<file path="src/rtl/uart_rx_if.sv">
// uart_rx serial-side bundle: rx line in, received byte and strobes out.
// slave = receiver, master = whatever drives the line and consumes data.
interface uart_rx_if #(
  parameter int DATA_BITS = 8
);
  logic                 rx;
  logic [DATA_BITS-1:0] data;
  logic                 data_valid;
  logic                 frame_err;
  logic                 busy;

  modport master (
    output rx,
    input  data, data_valid, frame_err, busy
  );

  modport slave (
    input  rx,
    output data, data_valid, frame_err, busy
  );
endinterface

</file>
<file path="src/rtl/uart_rx.sv">
// uart_rx: 8N1 receiver, 2-flop synchroniser, mid-bit sampling,
// one-cycle data_valid / frame_err strobes, no buffering.
module uart_rx #(
  parameter int CLKS_PER_BIT = 16,
  parameter int DATA_BITS    = 8
) (
  input logic     clk,
  input logic     reset,
  uart_rx_if.slave bus
);

  localparam int CW = $clog2(CLKS_PER_BIT);
  localparam int IW = (DATA_BITS > 1) ? $clog2(DATA_BITS) : 1;

  localparam logic [CW-1:0] HALF_M1 = CW'(CLKS_PER_BIT / 2 - 1);
  localparam logic [CW-1:0] FULL_M1 = CW'(CLKS_PER_BIT - 1);
  localparam logic [IW-1:0] LAST_IX = IW'(DATA_BITS - 1);

  typedef enum logic [1:0] {
    IDLE,
    START,
    DATA,
    STOP
  } state_t;

  state_t               state_q;
  logic                 sync1_q;
  logic                 sync2_q;
  logic                 prev_q;
  logic [CW-1:0]        cnt_q;
  logic [IW-1:0]        idx_q;
  logic [DATA_BITS-1:0] shift_q;
  logic [DATA_BITS-1:0] data_q;
  logic                 valid_q;
  logic                 ferr_q;

  logic rx_s;
  assign rx_s = sync2_q;

  // Synchronise rx and keep a delayed copy for falling-edge detection.
  always_ff @(posedge clk) begin
    if (!reset) begin
      sync1_q <= 1'b1;
      sync2_q <= 1'b1;
      prev_q  <= 1'b1;
    end else begin
      sync1_q <= bus.rx;
      sync2_q <= sync1_q;
      prev_q  <= sync2_q;
    end
  end

  // Frame FSM: start detect, mid-bit sampling, stop check, strobes.
  always_ff @(posedge clk) begin
    if (!reset) begin
      state_q <= IDLE;
      cnt_q   <= '0;
      idx_q   <= '0;
      shift_q <= '0;
      data_q  <= '0;
      valid_q <= 1'b0;
      ferr_q  <= 1'b0;
    end else begin
      valid_q <= 1'b0;
      ferr_q  <= 1'b0;
      unique case (state_q)
        IDLE: begin
          cnt_q <= '0;
          if (prev_q && !rx_s) begin
            state_q <= START;
          end
        end
        START: begin
          if (cnt_q == HALF_M1) begin
            cnt_q <= '0;
            idx_q <= '0;
            state_q <= rx_s ? IDLE : DATA;
          end else begin
            cnt_q <= cnt_q + 1'b1;
          end
        end
        DATA: begin
          if (cnt_q == FULL_M1) begin
            cnt_q          <= '0;
            shift_q[idx_q] <= rx_s;
            if (idx_q == LAST_IX) begin
              state_q <= STOP;
            end else begin
              idx_q <= idx_q + 1'b1;
            end
          end else begin
            cnt_q <= cnt_q + 1'b1;
          end
        end
        STOP: begin
          if (cnt_q == FULL_M1) begin
            cnt_q   <= '0;
            state_q <= IDLE;
            if (rx_s) begin
              data_q  <= shift_q;
              valid_q <= 1'b1;
            end else begin
              ferr_q <= 1'b1;
            end
          end else begin
            cnt_q <= cnt_q + 1'b1;
          end
        end
        default: state_q <= IDLE;
      endcase
    end
  end

  assign bus.data       = data_q;
  assign bus.data_valid = valid_q;
  assign bus.frame_err  = ferr_q;
  assign bus.busy       = (state_q != IDLE);

endmodule
</file>
<file path="src/flat_wrapper.sv">
// flat-port wrapper written by rule: the top's interface ports become plain ports
module uart_rx_flat 
#(
  parameter int CLKS_PER_BIT = 16,
  parameter int DATA_BITS    = 8
)
  (clk, reset, bus_rx, bus_data, bus_data_valid, bus_frame_err, bus_busy);
  uart_rx_if #(.DATA_BITS(DATA_BITS)) bus_i ();
  input logic clk;
  input logic reset;
  input wire logic [$bits(bus_i.rx)-1:0] bus_rx;
  output wire logic [$bits(bus_i.data)-1:0] bus_data;
  output wire logic [$bits(bus_i.data_valid)-1:0] bus_data_valid;
  output wire logic [$bits(bus_i.frame_err)-1:0] bus_frame_err;
  output wire logic [$bits(bus_i.busy)-1:0] bus_busy;
  assign bus_i.rx = bus_rx;
  assign bus_data = bus_i.data;
  assign bus_data_valid = bus_i.data_valid;
  assign bus_frame_err = bus_i.frame_err;
  assign bus_busy = bus_i.busy;
  uart_rx #(.CLKS_PER_BIT(CLKS_PER_BIT), .DATA_BITS(DATA_BITS)) u_core (.clk(clk), .reset(reset), .bus(bus_i));
endmodule
</file>
<file path="config.mk">
export PLATFORM = ihp-sg13g2
export DESIGN_NAME = uart_rx_flat
export DESIGN_NICKNAME = d
export VERILOG_FILES = /design/src/rtl/uart_rx_if.sv /design/src/rtl/uart_rx.sv /design/src/flat_wrapper.sv
export SDC_FILE = /design/constraint.sdc
export NUM_CORES = 1
export LEC_CHECK = 0
export BUFFER_PORTS_ARGS = -buffer_cell sg13g2_buf_2
export CORE_AREA = 20 20 109 112
export CTS_BUF_LIST = sg13g2_buf_4 sg13g2_buf_8
export DETAILED_ROUTE_END_ITERATION = 16
export DIE_AREA = 0 0 129 132
export GPL_TIMING_DRIVEN = 1
export PLACE_DENSITY = 0.6
export SLEW_MARGIN = 15
export SYNTH_ARGS = -nofsm -noshare
export SYNTH_HDL_FRONTEND = slang
export SYNTH_SLANG_ARGS = --single-unit
</file>
<file path="constraint.sdc">
create_clock -name clk -period 3.06 [get_ports clk]
set_clock_uncertainty 0.2 [all_clocks]
set_input_delay 0.153 -clock clk [delete_from_list [all_inputs] [get_ports clk]]
set_output_delay 0.153 -clock clk [all_outputs]
set_load 0.005 [all_outputs]
</file>
==> results of run 1 <==
==> final timing paths <==
| kind | to | slack, ps | cells after the start |
|---|---|---|---|
| max reg2reg | u_core.bus.data[3]$_SDFFE_PN0P_ | 1540 | 6 |
| max | u_core.bus.data[3]$_SDFFE_PN0P_ | 1540 | 6 |
| min reg2reg | u_core.rx_s$_SDFF_PN1_ | 70 | 1 |
| min | u_core.rx_s$_SDFF_PN1_ | 70 | 1 |
==> power breakdown <==
part / switching (mW) / internal [mW] / total (mW)
sequential: 0.00133 / 0.529 / 0.530
clock: 0.0922 / 0.109 / 0.202
combinational: 0.0125 / 0.00632 / 0.0188
==> placed cells by master, fill, tap and decap left out, types with 2 or more instances in the layout <==
cell type | netlist | routed
nand2_1 | 14 | 14
nand2_2 | 2 | 2
buf_2 | 3 | 13
nor2_1 | 9 | 9
and4_1 | 2 | 2
o21ai_1 | 11 | 11
nor3_1 | 4 | 4
nand3_1 | 14 | 14
nor4_2 | 4 | 4
buf_4 | 1 | 9
and2_1 | 10 | 10
and3_1 | 2 | 2
tiehi | 1 | 30
mux2_1 | 8 | 8
buf_1 | 4 | 8
nand2b_1 | 4 | 4
inv_1 | 4 | 6
dfrbpq_1 | 30 | 30
a21oi_1 | 4 | 4
dlygate4sd3_1 | 0 | 2
a221oi_1 | 3 | 3
xnor2_1 | 2 | 2
==> through the flow <==
step                      hold WS [ps]  instances
after floorplan                   49.8        176
after global placement            59.8        187
after detailed placement          60.6        187
after CTS                         70.6        200
after global routing              84.3        200
final                             71.4        200
==> final cells by class <==
cell class / count / area, µm²
tie cells: 30 / 218
fillers: 495 / 4580
multi-input cells: 102 / 1080
clock inverters: 2 / 10.9
flip-flops and latches: 30 / 1470
repair buffers: 23 / 209
clock buffers: 9 / 131
inverters: 4 / 21.8
==> sequential cells by signal, summed over array words and instances (netlist names), 2 cells and up <==
| register | cells |
|---|---|
| u_core.shift_q | 8 |
| u_core.state_q | 2 |
| u_core.cnt_q | 4 |
| u_core.bus.data | 8 |
| u_core.idx_q | 3 |
==> routing by layer <==
layer   share of wire  wire (µm)
Metal3           0.43       1600
Metal5              0          0
Metal2           0.57       2120
Metal4         0.0072         27
==> cells by family (layout without fill, tap and decap cells) <==
logic type | after synthesis | in the layout
AOI/OAI and AO/OA | 19 | 19
xor gates and xnor gates | 3 | 3
buffers and inverters | 14 | 38
DFF | 30 | 30
muxes | 8 | 8
other | 1 | 30
and+or+nand+nor | 72 | 72
==> what timing repair did <==
action / in CTS / in global routing
resized for setup: 0 / 0
hold buffers: 2 / 0
endpoints found under the hold margin: 3 / 0
==> summary.txt, run 1 <==
Status
  • Outcome: finished clean

Power
  • Power per standard cell area: 239 nW/µm²
  • Peak supply drop: 2.40 mV
  • Total chip power: 751 µW
  • Static leakage: 293 nW

Floorplan
  • Core Footprint: 7720 µm²
  • Tapcells: 0
  • Total die area: 17000 µm²
  • Cell row count: 23
  • Number of ports placed on the die boundary: 14
  • Starting Density: 0.349
  • Die outline height: 132 µm
  • Horizontal die dimension: 129 µm

Worst setup path
  • Worst R2R Start: u_core.cnt_q[3]$_SDFF_PN0_
  • Largest stage delay on the critical path: 290 ps
  • Cell family contributing the most delay on the critical path: simple AND/OR/NAND/NOR gates
  • Cell chain of the critical path: and4_1 -> nand4_1 -> buf_1 -> buf_1 -> nand3_1 -> o21ai_1
  • Critical Path Fanout Max: 8
  • Worst path bufs/invs: 2
  • Crit-path slowest cell: and4_1
  • Start point of the critical path: u_core.cnt_q[3]$_SDFF_PN0_
  • Type of element capturing the critical path: flop
  • Required time at the worst-slack endpoint: 2950 ps
  • Most prevalent standard cell on the critical path: buf_1
  • Critical Path Start Type: flop
  • Worst Setup Path Type: flop to flop
  • Arrival @ worst endpoint: 1410 ps

Layout
  • Final instance area: 3140 µm²
  • Antenna diode count: 0
  • Layout cell share with drive strength beyond 1: 0.150
  • Layout overhead on the synthesized area: 16.4%
  • Post-layout utilization of the core: 0.407
  • # nets final: 203

Synthesis
  • Average size of a mapped cell: 18.3 µm²
  • Area share of the largest cell type after synthesis: 0.545
  • Number of unique standard cell types used by synthesis: 31
  • Synthesized-area fraction occupied by and/or/nand/nor cells: 0.260
  • Mux share of post-synthesis cell area: 0.0538
  • Top cell type by total area after synthesis: dfrbpq_1
  • Cell types with the largest area share after synthesis: dfrbpq_1, mux2_1, nand3_1, nand2_1, o21ai_1
  • Number of warnings reported in the yosys synthesis log: 1
  • Most numerous cell types in the synthesized netlist: dfrbpq_1, nand2_1, nand3_1
  • Fraction of synthesized cell area in xor and xnor cells: 0.0162
  • Library cell with the highest instance count after synthesis: dfrbpq_1
  • Flip-flop and latch count after synthesis: 30
  • Share of synthesized area occupied by flip-flops and latches: 0.545
  • Cell count after synthesis: 147
  • Predominant post-synthesis flop cell: dfrbpq_1
  • Combinational family with the most area after synthesis: simple AND/OR/NAND/NOR gates
  • Compound-gate portion of the synthesized area: 0.0706
  • Netlist Area Pre-Place: 2700 µm²

Timing
  • PnR worst setup slack: 1540 ps
  • Final hold vios: 0
  • Final total negative setup slack: 0 ps
  • Fin crit share: 0.495
  • Pins over their fanout limit: 0
  • Count of final setup violators: 0
  • Final min period: 1520 ps
  • RSZ-0062 raised after global routing: false
  • Count of pins over their slew limit: 0
  • Highest achievable clock rate: 0.660 GHz
  • Worst-margin pin slew: 187 ps
  • Max transition margin: 0.926

Global route
  • Metal4 track utilization from global routing: 0
  • Antenna violations before repair: 0
  • Metal3 usage in global routing: 0.0502
  • Global-route usage over all layers: 0.0340
  • Maximum number of pins on one net before global-route repair: 9
  • Vias in the first global route: 1108
  • Metal2 track demand over resource in global routing: 0.0895
  • Wire length of the first global-routing pass: 6390 µm
  • Top Usage Layer GRT: Metal2
  • Residual overflow from global routing: 0

Clock tree
  • Clock transition at the registers of the reported paths: 40 ps
  • Clock latency reported for the late side of the worst-skew pair: 220 ps
  • Deepest clock path buffer count: 2
  • Cts bufs inserted: 9
  • H-Tree Depth: 3
  • Clk sink count: 30
  • Clk root buf: buf_4
  • Clock tree from TritonCTS: built
  • Post-CTS setup buffer count: 0

Placement
  • Hpwl dp: 2790 µm
  • Gp weighted congestion: 0.453
  • Placed instance area: 2960 µm²
  • Number of buffer cells added on primary ports: 13
  • Worst setup slack before clock tree synthesis: 1570 ps

Route
  • Number of nets with antenna violations after detailed routing: 0
  • Number of DRC violations after detailed-routing iteration 0: 57
  • Number of detailed-routing iterations run before antenna repair: 4
  • Total routed wirelength: 3740 µm
  • Vias per std cell: 5.32
  • Routed via count: 1063
  • Post-detailed-route DRC marker count: 0
  • Per-cell routed wire length: 18.7 µm

Min path
  • Worst Hold Class: flop to flop
  • Hold Crit Start: u_core.sync1_q$_SDFF_PN1_

Flow run
  • Maximum Capacitance Violations: 0
Note: power is estimated with default switching activity, not from simulation.
==> inputs of run 2 (changes only) <==
- PLACE_DENSITY: 0.6 -> 0.62
- clock period: 3.06 -> 1.2 ns (I/O delays scaled with it)
==> run 2 against run 1 <==
Effect of this change:
- core utilization is 3.9 points higher
- cell count is 13% higher
- critical path depth stayed put
- wire length is 14% higher
- register-to-register slack worse by 1500 ps
- hold slack worse by 67 ps
- power grew to 2.6 times the previous value
- clock-buffer cell count stayed put
- cell area is 9.5% higher
==> summary.txt, run 2 (synthesis gave the netlist of run 1 again) <==
Status
  • Outcome: finished clean

Route
  • Post-detailed-route DRC marker count: 0 (unchanged)
  • Number of detailed-routing iterations run before antenna repair: 4 (unchanged)
  • Vias per std cell: 5.22 (-1.7%)
  • Total routed wirelength: 4260 µm (+14%)
  • Per-cell routed wire length: 18.9 µm (+1.1%)
  • Routed via count: 1175 (+11%)
  • Number of nets with antenna violations after detailed routing: 0 (unchanged)
  • Number of DRC violations after detailed-routing iteration 0: 63 (+11%)

Layout
  • Antenna diode count: 0 (unchanged)
  • Most frequent cells in the layout: tiehi, dfrbpq_1, buf_1, buf_2
  • Post-layout utilization of the core: 0.445 (+0.0385)
  • Layout cell share with drive strength beyond 1: 0.178 (+0.0278)
  • Cell Count, Final, Fillers Out: 225 (+13%)
  • Most frequent standard cell in the layout excluding fill and tap cells: tiehi
  • Layout overhead on the synthesized area: 27.5%
  • # nets final: 228 (+12%)
  • Number of fill cells in the layout: 483 (-2.4%)

Worst setup path
  • Worst Setup Path Type: flop to flop
  • Destination of the worst register-to-register timing path: u_core.shift_q[5]$_SDFFE_PN0P_
  • Type of element capturing the critical path: flop
  • Worst R2R Start: u_core.cnt_q[1]$_SDFF_PN0_
  • Required time at the worst-slack endpoint: 1100 ps (-1850 ps)
  • Arrival @ worst endpoint: 1080 ps (-330 ps)
  • Critical Path Start Type: flop
  • Critical Path Fanout Max: 4 (-4)
  • R2R Setup Slk: 20 ps (-1530 ps)
  • Register-to-Register Path Depth: 6 (unchanged)

Clock tree
  • H-Tree Depth: 3 (unchanged)
  • Clock transition at the registers of the reported paths: 40 ps (about the same)
  • Deepest clock path buffer count: 2 (unchanged)
  • Cts bufs inserted: 9 (unchanged)
  • Clock tree from TritonCTS: built
  • Clk root buf: buf_4
  • Clk sink count: 30 (unchanged)
  • Clock latency reported for the late side of the worst-skew pair: 220 ps (about the same)

Floorplan
  • Number of ports placed on the die boundary: 14 (unchanged)
  • Die outline height: 132 µm (unchanged)
  • Tapcells: 0 (unchanged)
  • Total die area: 17000 µm² (unchanged)
  • Horizontal die dimension: 129 µm (unchanged)
  • Core Footprint: 7720 µm² (unchanged)
  • Starting Density: 0.349 (unchanged)
  • Cell row count: 23 (unchanged)

Timing
  • RSZ-0062 raised after global routing: true
  • Worst-margin pin slew: 151 ps (-35.6 ps)
  • Count of final setup violators: 0 (unchanged)
  • Highest achievable clock rate: 0.845 GHz (+28%)
  • Final hold vios: 0 (unchanged)
  • Pins over their fanout limit: 0 (unchanged)
  • Fin crit share: 0.986 (+0.490)
  • Final min period: 1180 ps (-333 ps)
  • Fin Hold WS: 3.97 ps (-67.5 ps)
  • Max transition margin: 0.940 (+0.0142)
  • Count of pins over their slew limit: 0 (unchanged)

Global route
  • Vias in the first global route: 1187 (+7.1%)
  • Antenna violations before repair: 0 (unchanged)
  • Wire length of the first global-routing pass: 6800 µm (+6.5%)
  • Maximum number of pins on one net before global-route repair: 9 (unchanged)
  • Residual overflow from global routing: 0 (unchanged)
  • Global-route usage over all layers: 0.0369 (+0.00299)

Power
  • Power per standard cell area: 558 nW/µm² (+130%)
  • Total chip power: 1.92 mW (+160%)
  • Static leakage: 279 nW (-4.8%)
  • Peak supply drop: 3.35 mV (+40%)

Flow run
  • Maximum Capacitance Violations: 0 (unchanged)

Placement
  • Cells after DPL: 200 (+7.0%)
  • Hpwl dp: 3000 µm (+7.5%)
  • Gp weighted congestion: 0.453 (unchanged)
  • Number of buffer cells added on primary ports: 13 (unchanged)

Min path
  • Worst Hold Class: input port to flop
  • Capture endpoint of the worst hold path: u_core.cnt_q[0]$_SDFF_PN0_
  • Number of stages on the worst hold path: 4 (+3)
  • Hold Crit Start: reset
==> run 2: timing repair <==
action / 4_1_cts / 5_1_grt
setup buffers: 0 / 6
resized for setup: 0 / 9
hold endpoints to repair: 15 / 0
hold buffers: 8 / 0
endpoints found under the setup margin: 0 / 12
==> run 2: worst max path at each step <==
stage / startpoint / endpoint / slack (ps)
global route: u_core.cnt_q[3]$_SDFF_PN0_ / u_core.shift_q[5]$_SDFFE_PN0P_ / -60
CTS: u_core.cnt_q[2]$_SDFF_PN0_ / u_core.bus.data[5]$_SDFFE_PN0P_ / 0.06
detailed placement: u_core.cnt_q[2]$_SDFF_PN0_ / u_core.bus.data[6]$_SDFFE_PN0P_ / 20
floorplan: u_core.cnt_q[3]$_SDFF_PN0_ / u_core.bus.data[5]$_SDFFE_PN0P_ / 3
global placement: u_core.cnt_q[2]$_SDFF_PN0_ / u_core.bus.data[1]$_SDFFE_PN0P_ / 30
finish: u_core.cnt_q[1]$_SDFF_PN0_ / u_core.shift_q[5]$_SDFFE_PN0P_ / 20
==> run 2: final cells by class <==
class	instances	area, µm²	share of cell area
clock buffers	9	131	0.0380
inverters	4	21.8	0.00634
flip-flops and latches	30	1470	0.428
clock inverters	2	10.9	0.00317
tie cells	30	218	0.0634
repair buffers	48	494	0.144
multi-input cells	102	1090	0.317
==> run 2: power by group <==
| part | switching (mW) | internal (mW) |
|---|---|---|
| Combinational | 0.0336 | 0.0239 |
| Sequential | 0.00399 | 1.35 |
| Clock | 0.230 | 0.278 |
| Total | 0.268 | 1.65 |
==> run 2: worst max-delay path, stage by stage (launching register included) <==
cell and delay, ps:
dfrbpq_2 190, and4_1 170, buf_1 80, buf_2 90, nand3_1 90, nor2_1 90, mux2_1 170
==> run 2: layer usage <==
| layer | wire length (µm) | GRT usage | share of wire |
|---|---|---|---|
| Metal5 | 0 | 0 | 0 |
| Metal4 | 110 | 0 | 0.026 |
| Metal3 | 1710 | 0.0562 | 0.40 |
| Metal2 | 2440 | 0.0954 | 0.57 |
==> run 2: per-stage QoR <==
stage               area [µm²]  setup TNS (ps)  setup slack (ps)
floorplan                 2910               0              2.53
global placement          3070               0              34.8
detailed placement        3070               0              18.4
CTS                       3340               0            0.0560
global route              3440            -527             -55.4
finish                    3440               0              17.2
==> inputs of run 3 (changes only) <==
- CORE_AREA: 20 20 109 112 -> 20 20 92 95
- DIE_AREA: 0 0 129 132 -> 0 0 112 115
- PLACE_DENSITY: 0.62 -> 0.85
==> run 3 against run 2 <==
Effect of this change:
- clock-buffer cell count unchanged
- critical path type unchanged
- largest power group unchanged
- cell area decreased by 4.1%
- register-to-register slack about the same
- critical endpoint unchanged
- highest routed layer unchanged
==> summary.txt, run 3 (synthesis gave the netlist of run 1 again) <==
Clock tree
  • Deepest clock path buffer count: 2 (unchanged)
  • H-Tree Depth: 3 (unchanged)
  • Clock transition at the registers of the reported paths: 40 ps (about the same)
  • Clk root buf: buf_4
  • Cts bufs inserted: 9 (unchanged)
  • Clk sink count: 30 (unchanged)
  • Clock latency reported for the late side of the worst-skew pair: 210 ps (about the same)
  • Clock tree from TritonCTS: built

Layout
  • Cell Count, Final, Fillers Out: 216 (-4.0%)
  • Number of fill cells in the layout: 238 (-51%)
  • Multi-input combinational cell area: 1100 µm² (+0.67%)
  • Layout cell share with drive strength beyond 1: 0.176 (-0.00185)
  • # nets final: 219 (-3.9%)
  • Sequential cell area in the final layout: 1470 µm² (+0.12%)
  • Layout overhead on the synthesized area: 22.2%
  • Post-layout utilization of the core: 0.641 (+0.196)
  • Antenna diode count: 0 (unchanged)
  • Most frequent standard cell in the layout excluding fill and tap cells: tiehi
  • Final instance area: 3290 µm² (-4.1%)
  • Most frequent cells in the layout: tiehi, dfrbpq_1, buf_1, buf_2

Flow run
  • Maximum Capacitance Violations: 0 (unchanged)

Route
  • Metal2 Wirelength: 2610 µm (+6.8%)
  • Post-detailed-route DRC marker count: 0 (unchanged)
  • Routed via count: 1265 (+7.7%)
  • Highest metal used: Metal4
  • Number of nets with antenna violations after detailed routing: 0 (unchanged)
  • Number of detailed-routing iterations run before antenna repair: 4 (unchanged)
  • WL Metal4: 318 µm (+190%)
  • Number of DRC violations after detailed-routing iteration 0: 111 (+76%)
  • Per-cell routed wire length: 21.1 µm (+11%)
  • Total routed wirelength: 4550 µm (+6.8%)
  • Vias per std cell: 5.86 (+12%)
  • Length of routed Metal3 wiring: 1620 µm (-4.9%)

Floorplan
  • Cell row count: 19 (-17%)
  • Core Footprint: 5140 µm² (-33%)
  • Tapcells: 0 (unchanged)
  • Total die area: 12900 µm² (-24%)
  • Die outline height: 115 µm (-13%)
  • Horizontal die dimension: 112 µm (-13%)
  • Number of ports placed on the die boundary: 14 (unchanged)
  • Starting Density: 0.525 (+0.176)

Power
  • Total chip power: 1.90 mW (-0.76%)
  • Peak supply drop: 2.71 mV (-19%)
  • Static leakage: 135 nW (-52%)
  • Power per standard cell area: 578 nW/µm² (+3.5%)

Timing
  • Count of pins over their slew limit: 0 (unchanged)
  • Pins over their fanout limit: 0 (unchanged)
  • Final hold vios: 0 (unchanged)
  • Count of final setup violators: 0 (unchanged)
  • Worst-margin pin slew: 168 ps (+17.1 ps)
  • RSZ-0062 raised after global routing: true
  • Final min period: 1190 ps (+8.20 ps)
  • Max transition margin: 0.933 (-0.00681)
  • Fin crit share: 0.992 (+0.00684)
  • Highest achievable clock rate: 0.840 GHz (-0.69%)
  • Fin Hold WS: 86.9 ps (+82.9 ps)

Placement
  • Hpwl dp: 3370 µm (+13%)
  • Cells after DPL: 197 (-1.5%)
  • Gp weighted congestion: 0.463 (+2.3%)
  • Number of buffer cells added on primary ports: 13 (unchanged)
  • Placed instance area: 3050 µm² (-0.77%)

Min path
  • Number of stages on the worst hold path: 2 (-2)
  • Worst Hold Class: flop to flop

Worst setup path
  • Type of element capturing the critical path: flop
  • Required time at the worst-slack endpoint: 1090 ps (about the same)
  • Critical Path Fanout Max: 3 (-1)
  • Arrival @ worst endpoint: 1080 ps (about the same)
  • Worst Setup Path Type: flop to flop
  • Register-to-Register Path Depth: 5 (-1)
  • Critical Path Start Type: flop

Global route
  • Residual overflow from global routing: 0 (unchanged)
  • Maximum number of pins on one net before global-route repair: 9 (unchanged)
  • Vias in the first global route: 1179 (-0.67%)
  • Antenna violations before repair: 0 (unchanged)
  • Wire length of the first global-routing pass: 7060 µm (+3.8%)
  • Global-route usage over all layers: 0.0511 (+0.0141)

Status
  • Outcome: finished clean
run 3: critical path, stage by stage, from the launching register on:
cell and delay [ps]:
dfrbpq_2 190, and4_1 190, buf_2 100, nand3_1 110, nor2_1 110, mux2_1 170
run 3: routing by layer:
layer	GRT usage	vias up
Metal4	0	0
Metal3	0.0626	63
Metal5	0	-
Metal2	0.156	554
Metal1	-	648
run 3: final timing paths:
path                                        start                         endpoint  slack, ps
setup / recovery       u_core.cnt_q[2]$_SDFF_PN0_   u_core.shift_q[5]$_SDFFE_PN0P_          9
hold / removal    u_core.bus.data[2]$_SDFFE_PN0P_  u_core.bus.data[2]$_SDFFE_PN0P_         90
setup reg to reg       u_core.cnt_q[2]$_SDFF_PN0_   u_core.shift_q[5]$_SDFFE_PN0P_          9
hold reg to reg   u_core.bus.data[2]$_SDFFE_PN0P_  u_core.bus.data[2]$_SDFFE_PN0P_         90
run 3: metrics by stage:
step	setup TNS, ps	worst slack [ps]
2_1_floorplan	0	2.53
3_3_place_gp	0	26.4
3_5_place_dp	-38.0	-20.4
4_1_cts	0	10.5
5_1_grt	-118	-54.7
6_report	0	9.04
run 3: cell type report:
class,instances,share of cell area
inverter,4,0.00661
multi-input combinational,102,0.333
clock inverter,2,0.00330
tie,30,0.0661
sequential,30,0.447
clock buffer,9,0.0396
timing repair buffer,39,0.104
run 3: timing repair:
action / CTS / global route
hold endpoints to repair: 8 / 0
gates resized for setup: 1 / 5
endpoints found under the setup margin: 6 / 14
hold buffers: 2 / 0
setup buffers: 2 / 4
pin swaps: 2 / 7
run 3: power by group:
group | total [mW] | internal [mW] | switching, mW
Combinational | 0.0513 | 0.0169 | 0.0344
Sequential | 1.35 | 1.35 | 0.00391
Clock | 0.500 | 0.278 | 0.222
Total | 1.90 | 1.64 | 0.260
